[config.mk]
export PLATFORM = ihp-sg13g2
export DESIGN_NAME = fetch_decode_ctrl
export DESIGN_NICKNAME = d
export VERILOG_FILES = /design/src/rtl/fd_pkg.sv /design/src/rtl/fd_regfile.sv /design/src/rtl/fetch_decode_ctrl.sv
export SDC_FILE = /design/constraint.sdc
export NUM_CORES = 1
export LEC_CHECK = 0
export CORE_AREA = 20 20 137 256
export DETAILED_ROUTE_END_ITERATION = 8
export DIE_AREA = 0 0 157 276
export DONT_BUFFER_PORTS = 1
export PLACE_DENSITY_LB_ADDON = 0.3
export SYNTH_ARGS = -nofsm -noshare
export SYNTH_HDL_FRONTEND = slang
export SYNTH_SLANG_ARGS = --single-unit
[constraint.sdc]
create_clock -name CLK -period 1.73 [get_ports CLK]
set_input_delay 0.346 -clock CLK [delete_from_list [all_inputs] [get_ports CLK]]
set_output_delay 0.346 -clock CLK [all_outputs]
set_load 0.05 [all_outputs]
[src/rtl/fd_pkg.sv]
// fd_pkg: shared types and constants for the fetch/decode controller.
package fd_pkg;
    typedef enum logic [2:0] {IDLE, FETCH, WAIT, DECODE, EXEC, HALT} state_e;
    localparam int OP_W     = 4;
    localparam int REG_W    = 2;
    localparam int REG1_LSB = 10;
    localparam int REG2_LSB = 8;
    localparam int DEST_LSB = 6;
    localparam int IMM1_W   = 6;
    localparam int IMM2_W   = 8;
    localparam int IMM3_W   = 10;
    localparam int ACC_IDX  = 0;
    localparam int ACCO_IDX = 1;
    localparam int SP_IDX   = 2;
    localparam int RA_IDX   = 3;
    localparam logic [OP_W-1:0] HALT_OP_DEF = 4'hF;
endpackage

[src/rtl/fd_regfile.sv]
// fd_regfile: NREG x DATA_W register file, one write port, two combinational
// read ports and fixed taps for the architectural registers.
module fd_regfile
    import fd_pkg::*;
#(
    parameter int DATA_W = 16,
    parameter int NREG   = 4,
    localparam int AW    = $clog2(NREG)
) (
    input  logic              clk_i,
    input  logic              rst_ni,
    input  logic              wr_en_i,
    input  logic [AW-1:0]     wr_addr_i,
    input  logic [DATA_W-1:0] wr_data_i,
    input  logic [AW-1:0]     rd_addr_a_i,
    input  logic [AW-1:0]     rd_addr_b_i,
    output logic [DATA_W-1:0] rd_data_a_o,
    output logic [DATA_W-1:0] rd_data_b_o,
    output logic [DATA_W-1:0] acc_o,
    output logic [DATA_W-1:0] acco_o,
    output logic [DATA_W-1:0] sp_o,
    output logic [DATA_W-1:0] ra_o
);
    logic [DATA_W-1:0] regs_q [NREG];

    always_ff @(posedge clk_i or negedge rst_ni) begin
        if (!rst_ni)
            regs_q <= '{default: '0};
        else if (wr_en_i)
            regs_q[wr_addr_i] <= wr_data_i;
    end

    // reads see the stored value only; a same-cycle write is not forwarded
    assign rd_data_a_o = regs_q[rd_addr_a_i];
    assign rd_data_b_o = regs_q[rd_addr_b_i];
    assign acc_o       = regs_q[ACC_IDX];
    assign acco_o      = regs_q[ACCO_IDX];
    assign sp_o        = regs_q[SP_IDX];
    assign ra_o        = regs_q[RA_IDX];
endmodule

[src/rtl/fetch_decode_ctrl.sv]
// fetch_decode_ctrl: self-running fetch/wait/decode/execute sequencer owning
// the PC, instruction register, field decode and architectural register file.
module fetch_decode_ctrl
    import fd_pkg::*;
#(
    parameter int               DATA_W   = 16,
    parameter int               ADDR_W   = 16,
    parameter int               NREG     = 4,
    parameter logic [ADDR_W-1:0] RESET_PC = '0,
    parameter logic [OP_W-1:0]   HALT_OP  = HALT_OP_DEF,
    localparam int              RAW      = $clog2(NREG)
) (
    input  logic              CLK,
    input  logic              RST,
    input  logic              run,
    output logic [ADDR_W-1:0] mem_addr,
    output logic              mem_rd,
    input  logic [DATA_W-1:0] mem_rdata,
    input  logic              mem_valid,
    output logic              ir_valid,
    output logic [OP_W-1:0]   opcode,
    output logic [REG_W-1:0]  reg1,
    output logic [REG_W-1:0]  reg2,
    output logic [REG_W-1:0]  regDest,
    output logic [IMM1_W-1:0] imm1,
    output logic [IMM2_W-1:0] imm2,
    output logic [IMM3_W-1:0] imm3,
    input  logic              ex_done,
    input  logic              br_valid,
    input  logic [ADDR_W-1:0] br_target,
    input  logic              wr_en,
    input  logic [RAW-1:0]    wr_addr,
    input  logic [DATA_W-1:0] wr_data,
    input  logic [RAW-1:0]    rdAddrA,
    input  logic [RAW-1:0]    rdAddrB,
    output logic [DATA_W-1:0] rdDataA,
    output logic [DATA_W-1:0] rdDataB,
    output logic [DATA_W-1:0] ACCData,
    output logic [DATA_W-1:0] ACCOData,
    output logic [DATA_W-1:0] SPData,
    output logic [DATA_W-1:0] RAData,
    output logic [ADDR_W-1:0] pc,
    output logic              halted
);
    state_e            state_q, state_d;
    logic [ADDR_W-1:0] pc_q, pc_d;
    logic [DATA_W-1:0] ir_q, ir_d;

    always_ff @(posedge CLK or negedge RST) begin
        if (!RST) begin
            state_q <= IDLE;
            pc_q    <= RESET_PC;
            ir_q    <= '0;
        end else begin
            state_q <= state_d;
            pc_q    <= pc_d;
            ir_q    <= ir_d;
        end
    end

    always_comb begin
        state_d = state_q;
        pc_d    = pc_q;
        ir_d    = ir_q;
        case (state_q)
            IDLE:   state_d = run ? FETCH : IDLE;
            FETCH:  state_d = WAIT;
            WAIT: if (mem_valid) begin
                ir_d    = mem_rdata;
                state_d = DECODE;
            end
            DECODE: state_d = (opcode == HALT_OP) ? HALT : EXEC;
            EXEC: if (ex_done) begin
                pc_d    = br_valid ? br_target : pc_q + 1'b1;
                state_d = FETCH;
            end
            default: ;
        endcase
    end

    // ir only changes on WAIT->DECODE, so the fields stay stable until the next decode
    assign opcode   = ir_q[DATA_W-1 -: OP_W];
    assign reg1     = ir_q[REG1_LSB +: REG_W];
    assign reg2     = ir_q[REG2_LSB +: REG_W];
    assign regDest  = ir_q[DEST_LSB +: REG_W];
    assign imm1     = ir_q[IMM1_W-1:0];
    assign imm2     = ir_q[IMM2_W-1:0];
    assign imm3     = ir_q[IMM3_W-1:0];
    assign mem_addr = pc_q;
    assign pc       = pc_q;
    assign mem_rd   = state_q == FETCH;
    assign ir_valid = state_q == DECODE;
    assign halted   = state_q == HALT;

    fd_regfile #(.DATA_W(DATA_W), .NREG(NREG)) u_regfile (
        .clk_i       (CLK),
        .rst_ni      (RST),
        .wr_en_i     (wr_en),
        .wr_addr_i   (wr_addr),
        .wr_data_i   (wr_data),
        .rd_addr_a_i (rdAddrA),
        .rd_addr_b_i (rdAddrB),
        .rd_data_a_o (rdDataA),
        .rd_data_b_o (rdDataB),
        .acc_o       (ACCData),
        .acco_o      (ACCOData),
        .sp_o        (SPData),
        .ra_o        (RAData)
    );
endmodule

==> Yosys cells after proc, flatten, opt, wreduce, memory -nomap -nowiden <==
Cells that the tools add are included.
{ "classes": {"n_mux": 15, "bitwise_logic": 3, "eq_ne": 8, "add_sub_neg": 1, "n_reduce_logical": 6, "magnitude_cmp": 4} }
{ "ops": {"columns": ["op", "n"], "rows": [
  ["16-bit two-way mux", 6],
  ["16-bit binary-select mux with 2-bit select", 2],
  ["64-bit bitwise mux", 1],
  ["16-bit demux with 2-bit select", 1],
  ["16-bit by 1-bit adder with 16-bit output, second input constant", 1],
  ["3-bit one-hot mux with 5 select lines", 1],
  ["3-bit greater-or-equal comparator, second input constant", 3],
  ["2-bit inverter with 3-bit output", 3],
  ["3-bit by 2-bit equality test with 1-bit output, second input constant", 2],
  ["3-bit equality test, second input constant", 2],
  ["3-bit two-way mux", 2],
  ["5-bit nonzero test", 1],
  ["4-bit equality test, second input constant", 1],
  ["2-bit inequality test, second input constant", 2],
  ["2-bit AND reduction", 2],
  ["3-bit by 1-bit equality test with 1-bit output, second input constant", 1],
  ["3-bit zero test", 1],
  ["3-bit by 1-bit < comparator with 1-bit output, second input constant", 1],
  ["3-bit AND reduction", 1],
  ["1-bit two-way mux", 2],
  ["1-bit logical AND", 1]
]} }
{ "totals": {"output_inout_bits": 165, "register_bits": 99, "wordCells": 44, "input_bits": 61} }

==> Longest topological paths before layout <==
Gate-level depths: netlist of the first run.
{ "depth": {"depth_word": 6, "mapped_depth": 6, "depth_no_buf": 4} }

==> Hierarchy <==
Synthesis of the first run repeated with hierarchy kept, for this count alone.
{ "hier_totals": {"hier_cells": 406, "area_unflattened_um2": 9333.0} }
{ "modules_own_cells": {"columns": ["mod", "area_each_um2", "seq_area_each_um2", "cells_per_inst", "instances"], "rows": [
  ["fd_regfile", 5787.9, 3135.3, 180, 1],
  ["fetch_decode_ctrl", 3545.0, 1714.6, 226, 1]
]} }

==> Worst setup path after synthesis of the first run <==
Ideal clock, no wire load.
{ "synth_path": {"path_kind": "in2out", "startpoint": "input port rdAddrA[0]", "endpoint": "output port rdDataA[10]", "t_arrival_ps": 1147, "setup_slack_ps": 237, "stages": 3, "path_buffers": 2, "t_required_ps": 1384, "cell_sequence": "buf_2 -> buf_2 -> mux4_1"} }
{ "synth_via": {"elab_chain_len": 4} }
{ "synth_lines": {"columns": ["item", "line", "text"], "rows": [
  ["from (decl)", "fetch_decode_ctrl.sv:34", "input logic [RAW-1:0] rdAddrA,"],
  ["2-bit inverter with 3-bit output (not written as such)", "fd_regfile.sv:34", "assign rd_data_a_o = regs_q[rd_addr_a_i];"],
  ["16-bit binary-select mux with 2-bit select", "fd_regfile.sv:34", null],
  ["16-bit two-way mux (not written as such) (2 in a row)", "fd_regfile.sv:34", null],
  ["to (decl)", "fetch_decode_ctrl.sv:36", "output logic [DATA_W-1:0] rdDataA,"]
]} }
Every way passes these cells. The select of a mux whose other input is x is not followed.

==> Worst setup path in the final report of the first run <==
{ "layout_path": {"startpoint": "register u_regfile.regs_q, in the netlist u_regfile.ra_o[5]", "endpoint": "output port rdDataA[5]"} }
{ "layout_via": {"elab_chain_len": 3} }
{ "layout_lines": {"columns": ["item", "line", "text"], "rows": [
  ["from (decl)", "fd_regfile.sv:24", "logic [DATA_W-1:0] regs_q [NREG];"],
  ["from (signal, indexed assignment)", "fd_regfile.sv:30", "regs_q[wr_addr_i] <= wr_data_i;"],
  ["16-bit binary-select mux with 2-bit select", "fd_regfile.sv:34", null],
  ["16-bit two-way mux (not written as such) (2 in a row)", "fd_regfile.sv:34", null]
]} }
Every way passes these cells. The select of a mux whose other input is x is not followed.

==> metrics.md, run 1 <==
| Metric | Value |
|---|---|
| Type of element launching the critical path | register |
| Hold slack final | between 150 and 200 ps |
| Final HPWL DP | ~16000 um |
| Tap cell count | 0 |
| Setup TNS Final | 0 ps |
| Fmax achieved | 696 MHz |
| Class of the most critical setup path | reg -> out |
| Total of buffers placed on input and output ports | 0 |
| Hold-fix buffer count after cts | 0 |
| Total number of cells along the worst setup path | 1 |
| Worst slew margin | 79.6% |
| Setup clock skew after layout | 3.48 ps |
| Sum of overflow across all layers after global routing | 0 |
| Library cell used as clock root buffer | sg13g2_buf_8 |
| Number of nets with antenna violations after detailed routing | 0 |
| Setup repair after global routing missed its margin | no |
| Global-route wire length before repair | between 20000 and 30000 um |
| Mapped Nets | 479 |
| Sequential share of the synthesized area | about half |
| Number of buffers added for setup after CTS | 0 |
| Fraction of final layout cells sized beyond drive strength 1 | 7.35% |
| Clock sink count | 99 |
| Crit. End Element | output pin |
| Crit path buffers/inverters | 0 |
| Synth Warn # | 1 |
| Synthesized cell area | around 9400 um2 |
| Failing checks | max-fanout violations |
| Final instance area | approximately 10000 um2 |
| Endpoint of the lowest-slack register-to-register path | mem_addr[6]$_DFFE_PN0P_ |
| Net count reported at finish | approximately 470 |
| Sequence of cells on the critical path | mux4_1 |
| Via count of the first global-routing pass | between 3000 and 4000 |
| Standard cell area after detailed placement | roughly 9100 um2 |
| Slowest-stage cell, CP | sg13g2_mux4_1 |
| Worst setup slack for register-to-register paths | between 400 and 500 ps |
| Unique cell type count in the Yosys netlist | 29 |
| Max-fanout violation count | 1 |
| Post_cts resized | 0 |
| Most frequent standard cell in the layout excluding fill and tap cells | sg13g2_dfrbpq_1 |
| CORE AREA | 26900 um2 |
| Final cycle utilization of the critical path | between 80% and 90% |
| Starting utilization of the core area | between 30% and 40% |
| Reg2Reg Launch Point | mem_addr[2]$_DFFE_PN0P_ |
| Outcome | complete, but fails checks |
| GRT Total Usage | 6.25% |
| Register clock-pin slew on the reported worst setup and hold paths | about 30 ps |
| Slew Viols, Final | 0 |
| Number of detailed-route iterations in the first pass | 4 |
| Total Die Area | 43300 um2 |
| Initial detailed-routing violation count | ~170 |
| IR drop worst, VDD | approximately 16 mV |
| Routed vias | ~3300 |
| Number of vias per cell | between 7 and 8 |
| Gate Count Post-Synth | around 420 |
| Count of fill cells added during filler insertion | 1606 |
| Critical Path Max Stage Delay | 430 ps |
| Cell type group with the largest total delay on the critical path | multiplexers |
| Number of primary I/O pins | 226 |
| P per Cell Area | between 900 and 1000 nW/um2 |
| Final Hold Vio Count | 0 |
| Time the worst path needs with I/O delays and setup | about 1400 ps |
| Logic depth of the worst register-to-register path | 5 |
| Layout area overhead | 6.08% |
| Number of buffers inserted during clock tree synthesis | 17 |
| Instance count after placement with tap cells included | between 300 and 400 |
| Maximum net fanout on the critical path | 4 |
| Max-cap violation count | 0 |
| Signal arrival time at the worst endpoint | 1090 ps |
| Core Rows | 61 |
| Leakage power of the design | between 1000 and 1500 nW |
| Synthesis-stage register bit count | 99 |
| Final GP Congestion | between 0.5 and 0.6 |
| Top library cells by usage in the layout, fill and taps aside | sg13g2_dfrbpq_1, sg13g2_mux2_1, sg13g2_mux4_1 |
| Maximum number of pins on one net before global-route repair | 100 |
| Routed wire length per instance | 48.1 um |
| Die height | approximately 280 um |
| Number of antenna violations at the first check in global routing | 0 |
| DRT Wirelength | ~20000 um |
| Total power after layout | 9.64 mW |
| Clock insertion delay at the later pin of the skew report | 290 ps |
| Detailed-route DRC error count | 0 |
| Antenna Cells | 0 |
| Avg Synthesized Cell Area | ~22 um2 |
| Worst hold path type | in -> async |
| Number of failing setup endpoints in the final timing report | 0 |
| CTS tree | built |
| Number of levels in the clock H-tree | 4 |
| Non-filler instance count after layout | around 420 |
| Data required time at the worst endpoint | about 1400 ps |
| X dimension of the die | between 150 and 200 um |
| Buffer levels on the longest clock path | 2 |
| Actual transition at the worst max-transition pin | a little over 500 ps |
-- worst max path at each step --
stage,start,endpoint,slack [ps]
floorplan,rdAddrA[0],rdDataA[10],240
global placement,mem_valid,ir_q[5]$_DFFE_PN0P_,550
detailed placement,mem_addr[2]$_DFFE_PN0P_,mem_addr[6]$_DFFE_PN0P_,510
CTS,u_regfile.ra_o[5]$_DFFE_PN0P_,rdDataA[5],250
global route,u_regfile.ra_o[5]$_DFFE_PN0P_,rdDataA[5],230
finish,u_regfile.ra_o[5]$_DFFE_PN0P_,rdDataA[5],290
-- logic make-up (layout without fill, tap and decap cells) --
| logic type | count (synthesis) | in the layout | share of synthesized area, % |
|---|---|---|---|
| muxes | 113 | 113 | 28.6 |
| AOI/OAI and AO/OA | 40 | 40 | 4.32 |
| DFF | 99 | 99 | 51.6 |
| buffers and inverters | 82 | 86 | 6.92 |
| and+or+nand+nor | 83 | 83 | 8.34 |
| xor gates and xnor gates | 1 | 1 | 0.155 |
-- flip-flops by register name (all words and copies together) (netlist names) --
register / flops
state_q: 3
u_regfile.sp_o: 16
ir_q: 16
mem_addr: 16
u_regfile.acc_o: 16
u_regfile.ra_o: 16
u_regfile.acco_o: 16
-- cell type report --
class | count | area (um2) | area share [%]
clock inverters | 13 | 70.8 | 0.710
repair buffers | 40 | 314 | 3.15
multi-input cells | 237 | 3890 | 39.1
inverters | 16 | 87.1 | 0.874
flip-flops and latches | 99 | 4850 | 48.7
clock buffers | 17 | 749 | 7.52
-- report_power, final --
| part | total, mW | switching (mW) | internal [mW] |
|---|---|---|---|
| Clock | 2.14 | 0.734 | 1.41 |
| Combinational | 2.46 | 1.80 | 0.665 |
| Sequential | 5.03 | 1.11 | 3.93 |
| Total | 9.64 | 3.64 | 6.00 |
-- per-layer routing --
| metal | wire, um | up-vias | GRT usage (%) |
|---|---|---|---|
| Metal1 | - | 1597 | - |
| Metal4 | 393 | 2 | 0.0309 |
| Metal5 | 16 | - | 0 |
| Metal2 | 9640 | 1587 | 14.9 |
| Metal3 | 10200 | 76 | 10.4 |
-- Yosys cell counts, drive strengths merged --
library cell	instances	area, um2
nor3	8	72.6
and2	4	36.3
or2	2	18.1
a221oi	2	29.0
o21ai	20	181
nor2	19	142
mux4	32	1220
nand4	7	76.2
buf	66	562
or4	1	16.3
mux2	81	1470
nand2	7	50.8
nor2b	1	9.07
dfrbpq	99	4850
and3	2	25.4
inv	16	87.1
a21oi	4	36.3
and4	3	43.5
a21o	4	50.8
nand3	12	109
a22oi	10	108
nor4	5	76.2
xnor2	1	14.5
nand2b	12	109
-- stage by stage --
| step | worst slack, ps | utilization [%] |
|---|---|---|
| global placement | 549 | 34.0 |
| global route | 227 | 37.1 |
| finish | 293 | 37.1 |
| floorplan | 237 | - |
| CTS | 251 | 37.1 |
| detailed placement | 505 | 34.0 |
Power figures use the tool's default switching activity.
==> inputs of run 2 (changes only) <==
Clock period 1.73 ns to 1.4 ns, I/O delays scaled along.
==> run 2 against run 1 <==
  * Wire length up 7.1%
  * The flow still finishes with violations (max-fanout violations)
  * Sequential power up 11%
  * Cell area up 5.0%
  * Global-route usage up 0.48 points
  * Largest cell class unchanged
  * Hold slack worse by 58 ps
  * Critical endpoint is now rdDataA[14]
  * Die area unchanged
  * Combinational power up 57%
  * First-iteration DRC count down 4.1%
  * Register-to-register slack worse by 220 ps
  * Non-clock buffer count up 66
  * Sequential share of layout area down 2.3 points
  * Core utilization up 1.9 points
==> metrics.md, run 2 (synthesis results as in run 1) <==
| Metric | Value |
|---|---|
| Outcome | complete, but fails checks |
| Failing checks | max-fanout violations |
| Tap cell count | 0 |
| Net count reported at finish | around 540 |
| Number of vias per cell | just over 7 |
| Signal arrival time at the worst endpoint | approximately 1000 ps |
| Sw Pwr | 4.56 mW |
| Total Die Area | 43300 um2 |
| Data required time at the worst endpoint | approximately 1100 ps |
| Clock insertion delay at the later pin of the skew report | about 300 ps |
| Sum of overflow across all layers after global routing | 0 |
| Number of primary I/O pins | between 200 and 250 |
| Initial detailed-routing violation count | around 160 |
| Fmax achieved | around 760 MHz |
| Leakage power of the design | between 1000 and 1500 nW |
| Total of buffers placed on input and output ports | 0 |
| Core Rows | a little over 60 |
| Worst hold path type | in -> async |
| Combinational cell fraction of total power | around a third |
| Actual transition at the worst max-transition pin | between 400 and 500 ps |
| Final GP Congestion | 0.563 |
| Buffer levels on the longest clock path | 2 |
| Maximum number of pins on one net before global-route repair | 100 |
| Worst slew margin | around 81% |
| Number of failing setup endpoints in the final timing report | 0 |
| Type of element launching the critical path | register |
| Number of antenna violations at the first check in global routing | 0 |
| Total number of cells along the worst setup path | 1 |
| Global-route wire length before repair | ~31000 um |
| Setup TNS Final | 0 ps |
| Layout area overhead | 11.4% |
| Antenna Cells | 0 |
| Routed vias | 3457 |
| Fraction of final layout cells sized beyond drive strength 1 | roughly 8.2% |
| Top library cells by usage in the layout, fill and taps aside | sg13g2_dfrbpq_1, sg13g2_buf_1, sg13g2_mux2_1 |
| Clock sink count | 99 |
| Slowest-stage cell, CP | sg13g2_mux4_1 |
| Footprint of the flip-flops and latches | roughly 4900 um2 |
| Library cell used as clock root buffer | sg13g2_buf_8 |
| Starting utilization of the core area | around a third |
| Area occupied by multi-input gates | roughly 4000 um2 |
| Time the worst path needs with I/O delays and setup | between 1000 and 1500 ps |
| Final cycle utilization of the critical path | between 90 and 100% |
| Final Hold Vio Count | 0 |
| Cell type group with the largest total delay on the critical path | multiplexers |
| Max-cap violation count | 0 |
| Die height | around 280 um |
| CTS tree | built |
| Number of buffers inserted during clock tree synthesis | 17 |
| Register clock-pin slew on the reported worst setup and hold paths | around 30 ps |
| Internal | between 7 and 8 mW |
| Setup clock skew after layout | about 13 ps |
| P per Cell Area | 1160 nW/um2 |
| Routed wire length per instance | 44.5 um |
| Hold-fix buffer count after cts | 0 |
| GRT Total Usage | 6.73% |
| Slew Viols, Final | 0 |
| IR drop worst, VDD | ~14 mV |
| Logic depth of the worst register-to-register path | 5 |
| DRT Wirelength | ~22000 um |
| Setup repair after global routing missed its margin | no |
| CORE AREA | about 27000 um2 |
| Most frequent standard cell in the layout excluding fill and tap cells | sg13g2_dfrbpq_1 |
| Class of the most critical setup path | reg -> out |
| Number of levels in the clock H-tree | 4 |
| Hold slack final | between 90 and 100 ps |
| Crit. End Element | output pin |
| Maximum net fanout on the critical path | 4 |
| Final HPWL DP | 17100 um |
| Share of total power in the clock network | 21.9% |
| Crit path buffers/inverters | 0 |
| Detailed-route DRC error count | 0 |
| Number of detailed-route iterations in the first pass | 4 |
| Net Sw Frac | between 30% and 40% |
| Sequential group share of total power | between 40% and 50% |
| Via count of the first global-routing pass | 3667 |
| X dimension of the die | between 150 and 200 um |
| Sequence of cells on the critical path | mux4_1 |
| Critical Path Max Stage Delay | approximately 400 ps |
| Number of nets with antenna violations after detailed routing | 0 |
| Number of buffers added for setup after CTS | 0 |
| Max-fanout violation count | 1 |
| Count of fill cells added during filler insertion | about 1600 |
## run 2: cell count changes in the layout (fill, tap and decap cells not counted), sizes merged
cell  change
buf      +66
## run 2: what timing repair did
action / 4_1_cts / 5_1_grt
setup endpoints to repair: 0 / 4
hold endpoints to repair: 0 / 0
resized for setup: 0 / 3
## run 2: path summary, 6_finish.rpt
check / slack [ps] / start / end
worst max-delay path: 80 / u_regfile.acc_o[14]$_DFFE_PN0P_ / rdDataA[14]
worst min-delay path: 100 / RST / u_regfile.acco_o[0]$_DFFE_PN0P_
worst max register to register: 260 / state_q[1]$_DFFE_PN0P_ / mem_addr[13]$_DFFE_PN0P_
worst min register to register: 320 / ir_q[6]$_DFFE_PN0P_ / ir_q[6]$_DFFE_PN0P_
max in group asynchronous: 1250 / RST / u_regfile.acc_o[1]$_DFFE_PN0P_
min in group CLK: 100 / mem_rdata[9] / ir_q[9]$_DFFE_PN0P_
## run 2: layout make-up
cell class	count	share of cell area, %
clock buffers	17	7.16
clock inverters	13	0.676
inverters	16	0.832
multi-input cells	237	37.2
flip-flops and latches	99	46.4
repair buffers	106	7.77
## run 2: routing by layer
layer / wire length [um] / share of wire (%) / GRT usage, % / vias up
Metal3: 10700 / 49 / 11.3 / 31
Metal2: 10900 / 50 / 15.9 / 1695
Metal1: - / - / - / 1731
Metal5: 0 / 0 / 0 / -
Metal4: 132 / 0.61 / 0.0309 / 0
## run 2: power by group through the flow
stage / combinational, mW / sequential, mW / clock [mW]
final: 3.87 / 5.58 / 2.65
after global routing: 4.06 / 5.66 / 2.83
after CTS: 3.89 / 5.58 / 2.71
after detailed placement: 3.89 / 5.61 / 0
after global placement: 3.86 / 5.57 / 0
after floorplan: 2.44 / 6.50 / 0
## run 2: metrics by stage
stage               cell area (um2)  instances  util, %  power (mW)  setup slack [ps]
finish                        10500        488     38.9        12.1              77.5
global route                  10500        488     38.9        12.6              1.81
CTS                           10500        488     38.9        12.2              24.7
detailed placement             9640        458     35.8        9.50               284
global placement               9640        458     35.8        9.43               314
floorplan                      9390        418        -        8.94              38.6
